**config.mk**
```make
export PLATFORM = asap7
export DESIGN_NAME = seq_divider_flat
export DESIGN_NICKNAME = d
export VERILOG_FILES = /design/src/rtl/seq_divider_if.sv /design/src/rtl/seq_divider.sv /design/src/flat_wrapper.sv
export SDC_FILE = /design/constraint.sdc
export NUM_CORES = 1
export LEC_CHECK = 0
export ABC_CLOCK_PERIOD_IN_PS = 730
export BUFFER_PORTS_ARGS = -buffer_cell BUFx4_ASAP7_75t_R
export CAP_MARGIN = 20
export CORE_MARGIN = 2.5
export CORE_UTILIZATION = 49
export CORNER = WC
export DETAILED_ROUTE_END_ITERATION = 6
export GPL_ROUTABILITY_DRIVEN = 0
export PLACE_DENSITY = 0.72
export SYNTH_ARGS = -nofsm -noshare
export SYNTH_HDL_FRONTEND = slang
export SYNTH_SLANG_ARGS = --single-unit
```
**constraint.sdc**
```tcl
# times in ps, capacitances in fF
create_clock -name clk -period 730 [get_ports clk]
set_input_delay 73 -clock clk [delete_from_list [all_inputs] [get_ports clk]]
set_output_delay 73 -clock clk [all_outputs]
set_load 5 [all_outputs]
```
**src/rtl/seq_divider_if.sv**
```systemverilog
// Start/done handshake and operand/result bus for the sequential divider.
// The master drives the request, the slave returns the results.
interface seq_divider_if #(
    parameter int WIDTH = 8
);
    logic             start;
    logic [WIDTH-1:0] dividend;
    logic [WIDTH-1:0] divisor;
    logic             busy;
    logic             done;
    logic [WIDTH-1:0] quotient;
    logic [WIDTH-1:0] remainder;
    logic             div_by_zero;

    modport master (
        output start, dividend, divisor,
        input  busy, done, quotient, remainder, div_by_zero
    );

    modport slave (
        input  start, dividend, divisor,
        output busy, done, quotient, remainder, div_by_zero
    );
endinterface

```
**src/rtl/seq_divider.sv**
```systemverilog
// Restoring shift-subtract unsigned divider, one quotient bit per clock.
// Controller and datapath share one FSM; results hold until the next start.
module seq_divider #(
    parameter int WIDTH = 8
) (
    input  logic          clk,
    input  logic          reset,
    seq_divider_if.slave  bus
);
    localparam int CW = $clog2(WIDTH + 1);

    typedef enum logic [1:0] {
        S_IDLE,
        S_CALC,
        S_DONE
    } state_t;

    state_t           r_state;
    logic [WIDTH-1:0] r_quo;
    logic [WIDTH-1:0] r_rem;
    logic [WIDTH-1:0] r_dvs;
    logic [CW-1:0]    r_count;
    logic             r_dbz;

    logic [WIDTH:0]   w_shift;
    logic [WIDTH:0]   w_trial;

    // Partial remainder always stays below the divisor, so its extra
    // top bit is zero and only the trial needs the borrow position.
    assign w_shift = {r_rem, r_quo[WIDTH-1]};
    assign w_trial = w_shift - {1'b0, r_dvs};

    always_ff @(posedge clk) begin
        if (reset) begin
            r_state <= S_IDLE;
            r_quo   <= '0;
            r_rem   <= '0;
            r_dvs   <= '0;
            r_count <= '0;
            r_dbz   <= 1'b0;
        end else begin
            unique case (r_state)
                S_IDLE: begin
                    if (bus.start) begin
                        if (bus.divisor == '0) begin
                            r_quo   <= '1;
                            r_rem   <= bus.dividend;
                            r_dbz   <= 1'b1;
                            r_state <= S_DONE;
                        end else begin
                            r_quo   <= bus.dividend;
                            r_rem   <= '0;
                            r_dvs   <= bus.divisor;
                            r_count <= CW'(WIDTH);
                            r_dbz   <= 1'b0;
                            r_state <= S_CALC;
                        end
                    end
                end
                S_CALC: begin
                    if (!w_trial[WIDTH]) begin
                        r_rem <= w_trial[WIDTH-1:0];
                        r_quo <= {r_quo[WIDTH-2:0], 1'b1};
                    end else begin
                        r_rem <= w_shift[WIDTH-1:0];
                        r_quo <= {r_quo[WIDTH-2:0], 1'b0};
                    end
                    r_count <= r_count - CW'(1);
                    if (r_count == CW'(1)) begin
                        r_state <= S_DONE;
                    end
                end
                S_DONE: begin
                    r_state <= S_IDLE;
                end
                default: begin
                    r_state <= S_IDLE;
                end
            endcase
        end
    end

    assign bus.busy        = (r_state == S_CALC);
    assign bus.done        = (r_state == S_DONE);
    assign bus.quotient    = r_quo;
    assign bus.remainder   = r_rem;
    assign bus.div_by_zero = r_dbz;
endmodule

```
**src/flat_wrapper.sv**
```systemverilog
// flat-port wrapper written by rule: the top's interface ports become plain ports
module seq_divider_flat 
#(
    parameter int WIDTH = 8
)
  (clk, reset, bus_start, bus_dividend, bus_divisor, bus_busy, bus_done, bus_quotient, bus_remainder, bus_div_by_zero);
  seq_divider_if #(.WIDTH(WIDTH)) bus_i ();
  input  logic clk;
  input  logic reset;
  input wire logic [$bits(bus_i.start)-1:0] bus_start;
  input wire logic [$bits(bus_i.dividend)-1:0] bus_dividend;
  input wire logic [$bits(bus_i.divisor)-1:0] bus_divisor;
  output wire logic [$bits(bus_i.busy)-1:0] bus_busy;
  output wire logic [$bits(bus_i.done)-1:0] bus_done;
  output wire logic [$bits(bus_i.quotient)-1:0] bus_quotient;
  output wire logic [$bits(bus_i.remainder)-1:0] bus_remainder;
  output wire logic [$bits(bus_i.div_by_zero)-1:0] bus_div_by_zero;
  assign bus_i.start = bus_start;
  assign bus_i.dividend = bus_dividend;
  assign bus_i.divisor = bus_divisor;
  assign bus_busy = bus_i.busy;
  assign bus_done = bus_i.done;
  assign bus_quotient = bus_i.quotient;
  assign bus_remainder = bus_i.remainder;
  assign bus_div_by_zero = bus_i.div_by_zero;
  seq_divider #(.WIDTH(WIDTH)) u_core (.clk(clk), .reset(reset), .bus(bus_i));
endmodule
```
==> impl_metrics.toml, run 1 <==
[drt]
m2_length_um = 248
ant_nets = 0
routed_via_density = 6.81
wl_per_cell_um = 1.98
dr_wl_m4_um = 61
first_iter_violations = 94
drt_pre_antenna_iters = 4
via_count = 2248
totalWireLength_um = 652
drc = 0
wl_m3_um = 303

[clock_tree]
cts_tree = "done"
postCtsSetupBuffers = 0
holdBufCountCts = 0
clockBufferDepth = 2
postCtsResizedCells = 0
cts_root_buf = "BUFx2"
cts_buffers = 5
clk-insertion-delay-late_ps = 76
clk_pin_slew_worst_paths_ps = 51
clock-sinks = 31
htreeDepth = 2

[yosys]
synth_fa_ha_area_share_pct = 2.78
syn_area_per_cell_um2 = 0.125
ys.warnings.count = 1
yosysUniqueCellTypes = 38
synth_simple_gate_area_share_pct = 18.9
yosys.area.top_type_share_pct = 29.2
synth_comb_area_leader = "compound AO/OA/AOI/OAI gates"
synth_most_common_cell = "DFFHQNx1"
synth-async-reset-ratio_pct = 0
synth_largest_area_cell = "DFFHQNx1"
synthXorXnorAreaFrac_pct = 7.45
ys.flop_type = "DFFHQNx1"
ys_seq_area_share_pct = 29.2
netlist_area_um2 = 30.9
synth_fp_nets = 267
synth-seq-cells = 31
netlist_top_cells_area = "DFFHQNx1, AO21x1, OA211x2"
synth-compound-area-share_pct = 32.3
synthCells = 247
ys_top_cells_by_count = "DFFHQNx1, INVx1, AO21x1"

[layout]
layoutNonFillerInstCount = 330
drive_above_1_share_pct = 42.0
antenna_cells = 0
design_area_um2 = 36.1
multi_input_area_um2 = 19.0
regArea_um2 = 9.04
layout.nets = 293
fillerInstances = 339
syn_to_final_growth_pct = 16.5

[global_routing]
grt_max_degree = 26
grt_pass1_wl_um = 1050
first_global_vias = 2132
track_usage_pct = 4.81
global_route.overflow_total = 0

[sta]
tns_ps = 0
setup_violations = 0
min_period_ps = 551
rsz0062_at_grt = "no"
slew_violations = 0
clock_skew_ps = 8.26
hold_ws_ps = 40.7
min_period_over_period_pct = 75.5
fin_ws_ps = 179
finalHoldViolations = 0
max_freq_ghz = 1.81
worst_pin_slew_ps = 227
max_slew_margin_pct = 28.9

[worst_hold_path]
hp-class = "primary input to flip-flop"

[setup_path]
critical_path_class = "flip-flop to output port"
required_ps = 657
worstSetupEndpointType = "output port"
path_cells = "NAND2x1, INVx1, BUFx4"
critPathMaxStageDelay_ps = 136
cp.arrival_ps = 478
cp-start-kind = "flip-flop"
cp_max_fo = 18
cpMaxStageDelayCell = "NAND2x1"

[floorplanning]
dieArea_um2 = 168
start_util_pct = 51.9
die_width_um = 12.9
boundaryPins = 38
coreArea_um2 = 59.6
die_h_um = 12.9
placementRows = 28

[pwr]
power_density_nw_per_um2 = 4560
ir_drop_mv = 1.22
p_leak_nw = 423

[placed_design]
placed_area_um2 = 35.0
pre_cts_ws_ps = 191
placedCellCount = 322
hpwlAfterDp_um = 520
io_buffer_count = 37

[job]
cap_violations = 0

[run_status]
outcome = "completed"
## routing by layer
layer / GRT usage, % / share of wire (%) / up-vias
M5: 1.68 / 6.0 / 2
M2: 10.2 / 38 / 1204
M4: 2.26 / 9.4 / 29
M7: 0 / 0 / -
M1: - / - / 900
M6: 0 / 0 / 0
M3: 9.28 / 46 / 113
## sequential cells by signal, indices dropped and copies added (netlist names)
register and cells:
u_core.r_count 4, u_core.bus.remainder 8, u_core.r_dvs 8, u_core.bus.quotient 8, u_core.r_state 2, u_core.bus.div_by_zero 1
## power breakdown
group,internal [W],switching [W]
registers,0.0000476,0.00000688
clock network,0.0000201,0.0000143
logic,0.0000388,0.0000365
total,0.000106,0.0000577
## layout make-up
class	instances	share of cell area, %
Multi-Input combinational cell	166	52.7
Inverter	31	4.12
Sequential cell	31	25.1
Timing Repair Buffer	38	10.7
Clock buffer	8	2.87
Tap cell	56	4.53
## cell usage in the layout, fill, tap and decap left out, types with 2 or more instances in the layout
master,count
BUFx4,37
INVx2,3
OA211x2,17
AOI21x1,13
XNOR2x2,7
OR4x1,3
AND4x1,4
INVx1,26
BUFx4f,2
AOI211x1,7
AO22x1,2
AND3x1,10
OR2x2,5
AND2x2,9
NOR2x1,7
AO32x1,4
XNOR2x1,4
NAND2x1,19
XOR2x2,3
OR3x1,3
DFFHQNx1,31
BUFx2,6
OA31x2,3
AO21x1,23
MAJx2,5
AO22x2,4
OA21x2,4
## cells by family (layout without fill, tap and decap cells)
| kind of cell | Yosys count | count (layout) |
|---|---|---|
| flip-flops | 31 | 31 |
| AO/OA/AOI/OAI | 82 | 82 |
| XOR/XNOR | 14 | 14 |
| buffers and inverters | 50 | 77 |
| AND/OR/NAND/NOR | 64 | 64 |
| adder cells (fa/ha/maj) | 6 | 6 |
## worst max-delay path, delay by kind of cell (launching register included)
family | cells | cell delay, ps
simple gates | 1 | 136
flops | 1 | 133
buf+inv | 2 | 129
## path summary, 6_finish.rpt
path                                             from                                  end  slack (ps)  cells past startpoint
setup / recovery       u_core.r_state[1]$_SDFFE_PP0P_                             bus_busy         179                      3
hold / removal                                  reset  u_core.bus.quotient[3]$_SDFFE_PP0P_          41                      2
setup reg to reg         u_core.r_dvs[0]$_SDFFE_PP0P_  u_core.bus.quotient[0]$_SDFFE_PP0P_         185                     10
hold reg to reg   u_core.bus.quotient[1]$_SDFFE_PP0P_  u_core.bus.quotient[1]$_SDFFE_PP0P_          90                      1
## stage by stage
| stage | utilization [%] | power [W] |
|---|---|---|
| 5_1_grt | 60.5 | 0.000170 |
| 4_1_cts | 60.5 | 0.000165 |
| 2_1_floorplan | - | 0.000119 |
| 3_3_place_gp | 58.8 | 0.000132 |
| 3_5_place_dp | 58.8 | 0.000132 |
| 6_report | 60.5 | 0.000165 |
(Power assumes the default switching activity.)
==> inputs of run 2 (changes only) <==
--- a/config.mk
+++ b/config.mk
@@ -5,7 +5,7 @@
 export SDC_FILE = /design/constraint.sdc
 export NUM_CORES = 1
 export LEC_CHECK = 0
-export ABC_CLOCK_PERIOD_IN_PS = 730
+export ABC_CLOCK_PERIOD_IN_PS = 505
 export BUFFER_PORTS_ARGS = -buffer_cell BUFx4_ASAP7_75t_R
 export CAP_MARGIN = 20
 export CORE_MARGIN = 2.5
@@ -13,7 +13,7 @@
 export CORNER = WC
 export DETAILED_ROUTE_END_ITERATION = 6
 export GPL_ROUTABILITY_DRIVEN = 0
-export PLACE_DENSITY = 0.72
+export PLACE_DENSITY = 0.75
 export SYNTH_ARGS = -nofsm -noshare
 export SYNTH_HDL_FRONTEND = slang
 export SYNTH_SLANG_ARGS = --single-unit
==> constraint.sdc (replaced) <==
# times in ps, capacitances in fF
create_clock -name clk -period 505 [get_ports clk]
set_input_delay 50.5 -clock clk [delete_from_list [all_inputs] [get_ports clk]]
set_output_delay 50.5 -clock clk [all_outputs]
set_load 5 [all_outputs]
==> run 2 against run 1 <==
  * Worst setup slack lost 180 ps
  * Largest power group unchanged
  * Clock power grew 10%
  * Utilization grew 2.1 points
  * Cell count grew 5.8%
  * Largest cell class unchanged
  * Critical endpoint is now u_core.bus.quotient[0]$_SDFFE_PP0P_
  * First-iteration DRC count shrank 31%
==> impl_metrics.toml, run 2 (synthesis gave the netlist of run 1 again) <==
[run_status]
outcome = "completed"

[global_routing]
grt_max_degree = 18
grt_pass1_wl_um = 1040
track_usage_pct = 4.80
first_global_vias = 2179
global_route.overflow_total = 0

[clock_tree]
cts_root_buf = "BUFx2"
clockBufferDepth = 2
holdBufCountCts = 0
clock-sinks = 31
clk-insertion-delay-late_ps = 78
clk_pin_slew_worst_paths_ps = 53
cts_buffers = 5
cts_tree = "done"
htreeDepth = 2

[floorplanning]
dieArea_um2 = 168
placementRows = 28
coreArea_um2 = 59.6
die_h_um = 12.9
boundaryPins = 38
die_width_um = 12.9
start_util_pct = 51.9

[setup_path]
cp-start-kind = "flip-flop"
timing.rr.end = "u_core.bus.quotient[0]$_SDFFE_PP0P_"
r2r_cells = 10
worstSetupEndpointType = "flip-flop"
r2r_start = "u_core.r_dvs[0]$_SDFFE_PP0P_"
cp-startpoint = "u_core.r_dvs[0]$_SDFFE_PP0P_"
rrSetupSlack_ps = 3
cp.arrival_ps = 557
required_ps = 560
critical_path_class = "flip-flop to flip-flop"
cp_max_fo = 7

[drt]
routed_via_density = 6.68
drt_pre_antenna_iters = 4
drc = 0
wl_per_cell_um = 1.86
totalWireLength_um = 650
first_iter_violations = 65
ant_nets = 0
via_count = 2331

[sta]
hold_ws_ps = 16.3
worst_pin_slew_ps = 123
min_period_over_period_pct = 99.5
setup_violations = 0
clock_skew_ps = 9.89
min_period_ps = 502
finalHoldViolations = 0
slew_violations = 0
fin_ws_ps = 2.66
max_freq_ghz = 1.99
max_slew_margin_pct = 61.5
tns_ps = 0
rsz0062_at_grt = "yes"

[worst_hold_path]
hp-class = "primary input to flip-flop"
holdPathEnd = "u_core.bus.quotient[6]$_SDFFE_PP0P_"
hold_depth = 2
hp-start = "reset"

[layout]
drive_above_1_share_pct = 46.8
syn_to_final_growth_pct = 20.6
regArea_um2 = 9.05
antenna_cells = 0
layout.nets = 312
multi_input_area_um2 = 19.2
final_cell_mix = "BUFx4, DFFHQNx1, INVx1"
fillerInstances = 327
final_common_cell = "BUFx4"

[placed_design]
hpwlAfterDp_um = 533
io_buffer_count = 37
pre_cts_ws_ps = -4.09

[pwr]
power_density_nw_per_um2 = 6270
total_power_w = 0.000234
ir_drop_mv = 1.60
p_leak_nw = 440

[job]
cap_violations = 0
-- run 2: worst max path at each step --
stage / to / slack (ps)
floorplan: u_core.bus.remainder[6]$_SDFFE_PP0P_ / -24
global placement: u_core.bus.remainder[7]$_SDFFE_PP0P_ / 2
detailed placement: u_core.bus.remainder[7]$_SDFFE_PP0P_ / -4
CTS: u_core.bus.remainder[2]$_SDFFE_PP0P_ / 1
global route: u_core.bus.remainder[4]$_SDFFE_PP0P_ / -13
finish: u_core.bus.quotient[0]$_SDFFE_PP0P_ / 3
-- run 2: metrics by stage --
| stage | instances | instance area, um2 | utilization [%] |
|---|---|---|---|
| final | 349 | 37.3 | 62.6 |
| after global routing | 349 | 37.3 | 62.6 |
| after CTS | 344 | 36.9 | 62.0 |
| after detailed placement | 334 | 35.9 | 60.2 |
| after global placement | 334 | 35.9 | 60.2 |
| after floorplan | 247 | 31.0 | - |
-- run 2: layout make-up --
type | count | share of cell area (%)
flip-flops and latches | 31 | 24.3
clock inverters | 1 | 0.195
multi-input cells | 166 | 51.3
repair buffers | 57 | 14.0
clock buffers | 7 | 1.84
well taps | 56 | 4.38
inverters | 31 | 3.98
-- run 2: layer usage --
layer | vias to the layer above | track usage [%] | wire length (um)
M7 | - | 0 | 0
M6 | 0 | 0 | 0
M5 | 0 | 1.63 | 33
M4 | 36 | 2.38 | 66
M3 | 122 | 9.75 | 316
M2 | 1236 | 9.54 | 234
M1 | 937 | - | -
-- run 2: critical path, cell delays in order (launching register included) --
cell	delay (ps)
DFFHQNx1	87
INVx1	20
AND2x2	35
FAx1	37
INVx1	31
MAJx2	52
AO21x1	36
AO221x2	72
AND3x2	45
NAND2x1	19
AND4x1	45
-- run 2: what timing repair did --
action	in CTS	in global routing
resized for setup	1	1
hold endpoints to repair	0	0
endpoints found under the setup margin	4	9
setup buffers	2	5
pin swaps	4	6
-- run 2: report_power, final --
group / internal [W] / switching [W]
sequential: 0.0000689 / 0.00000931
clock: 0.0000178 / 0.0000201
combinational: 0.0000615 / 0.0000560
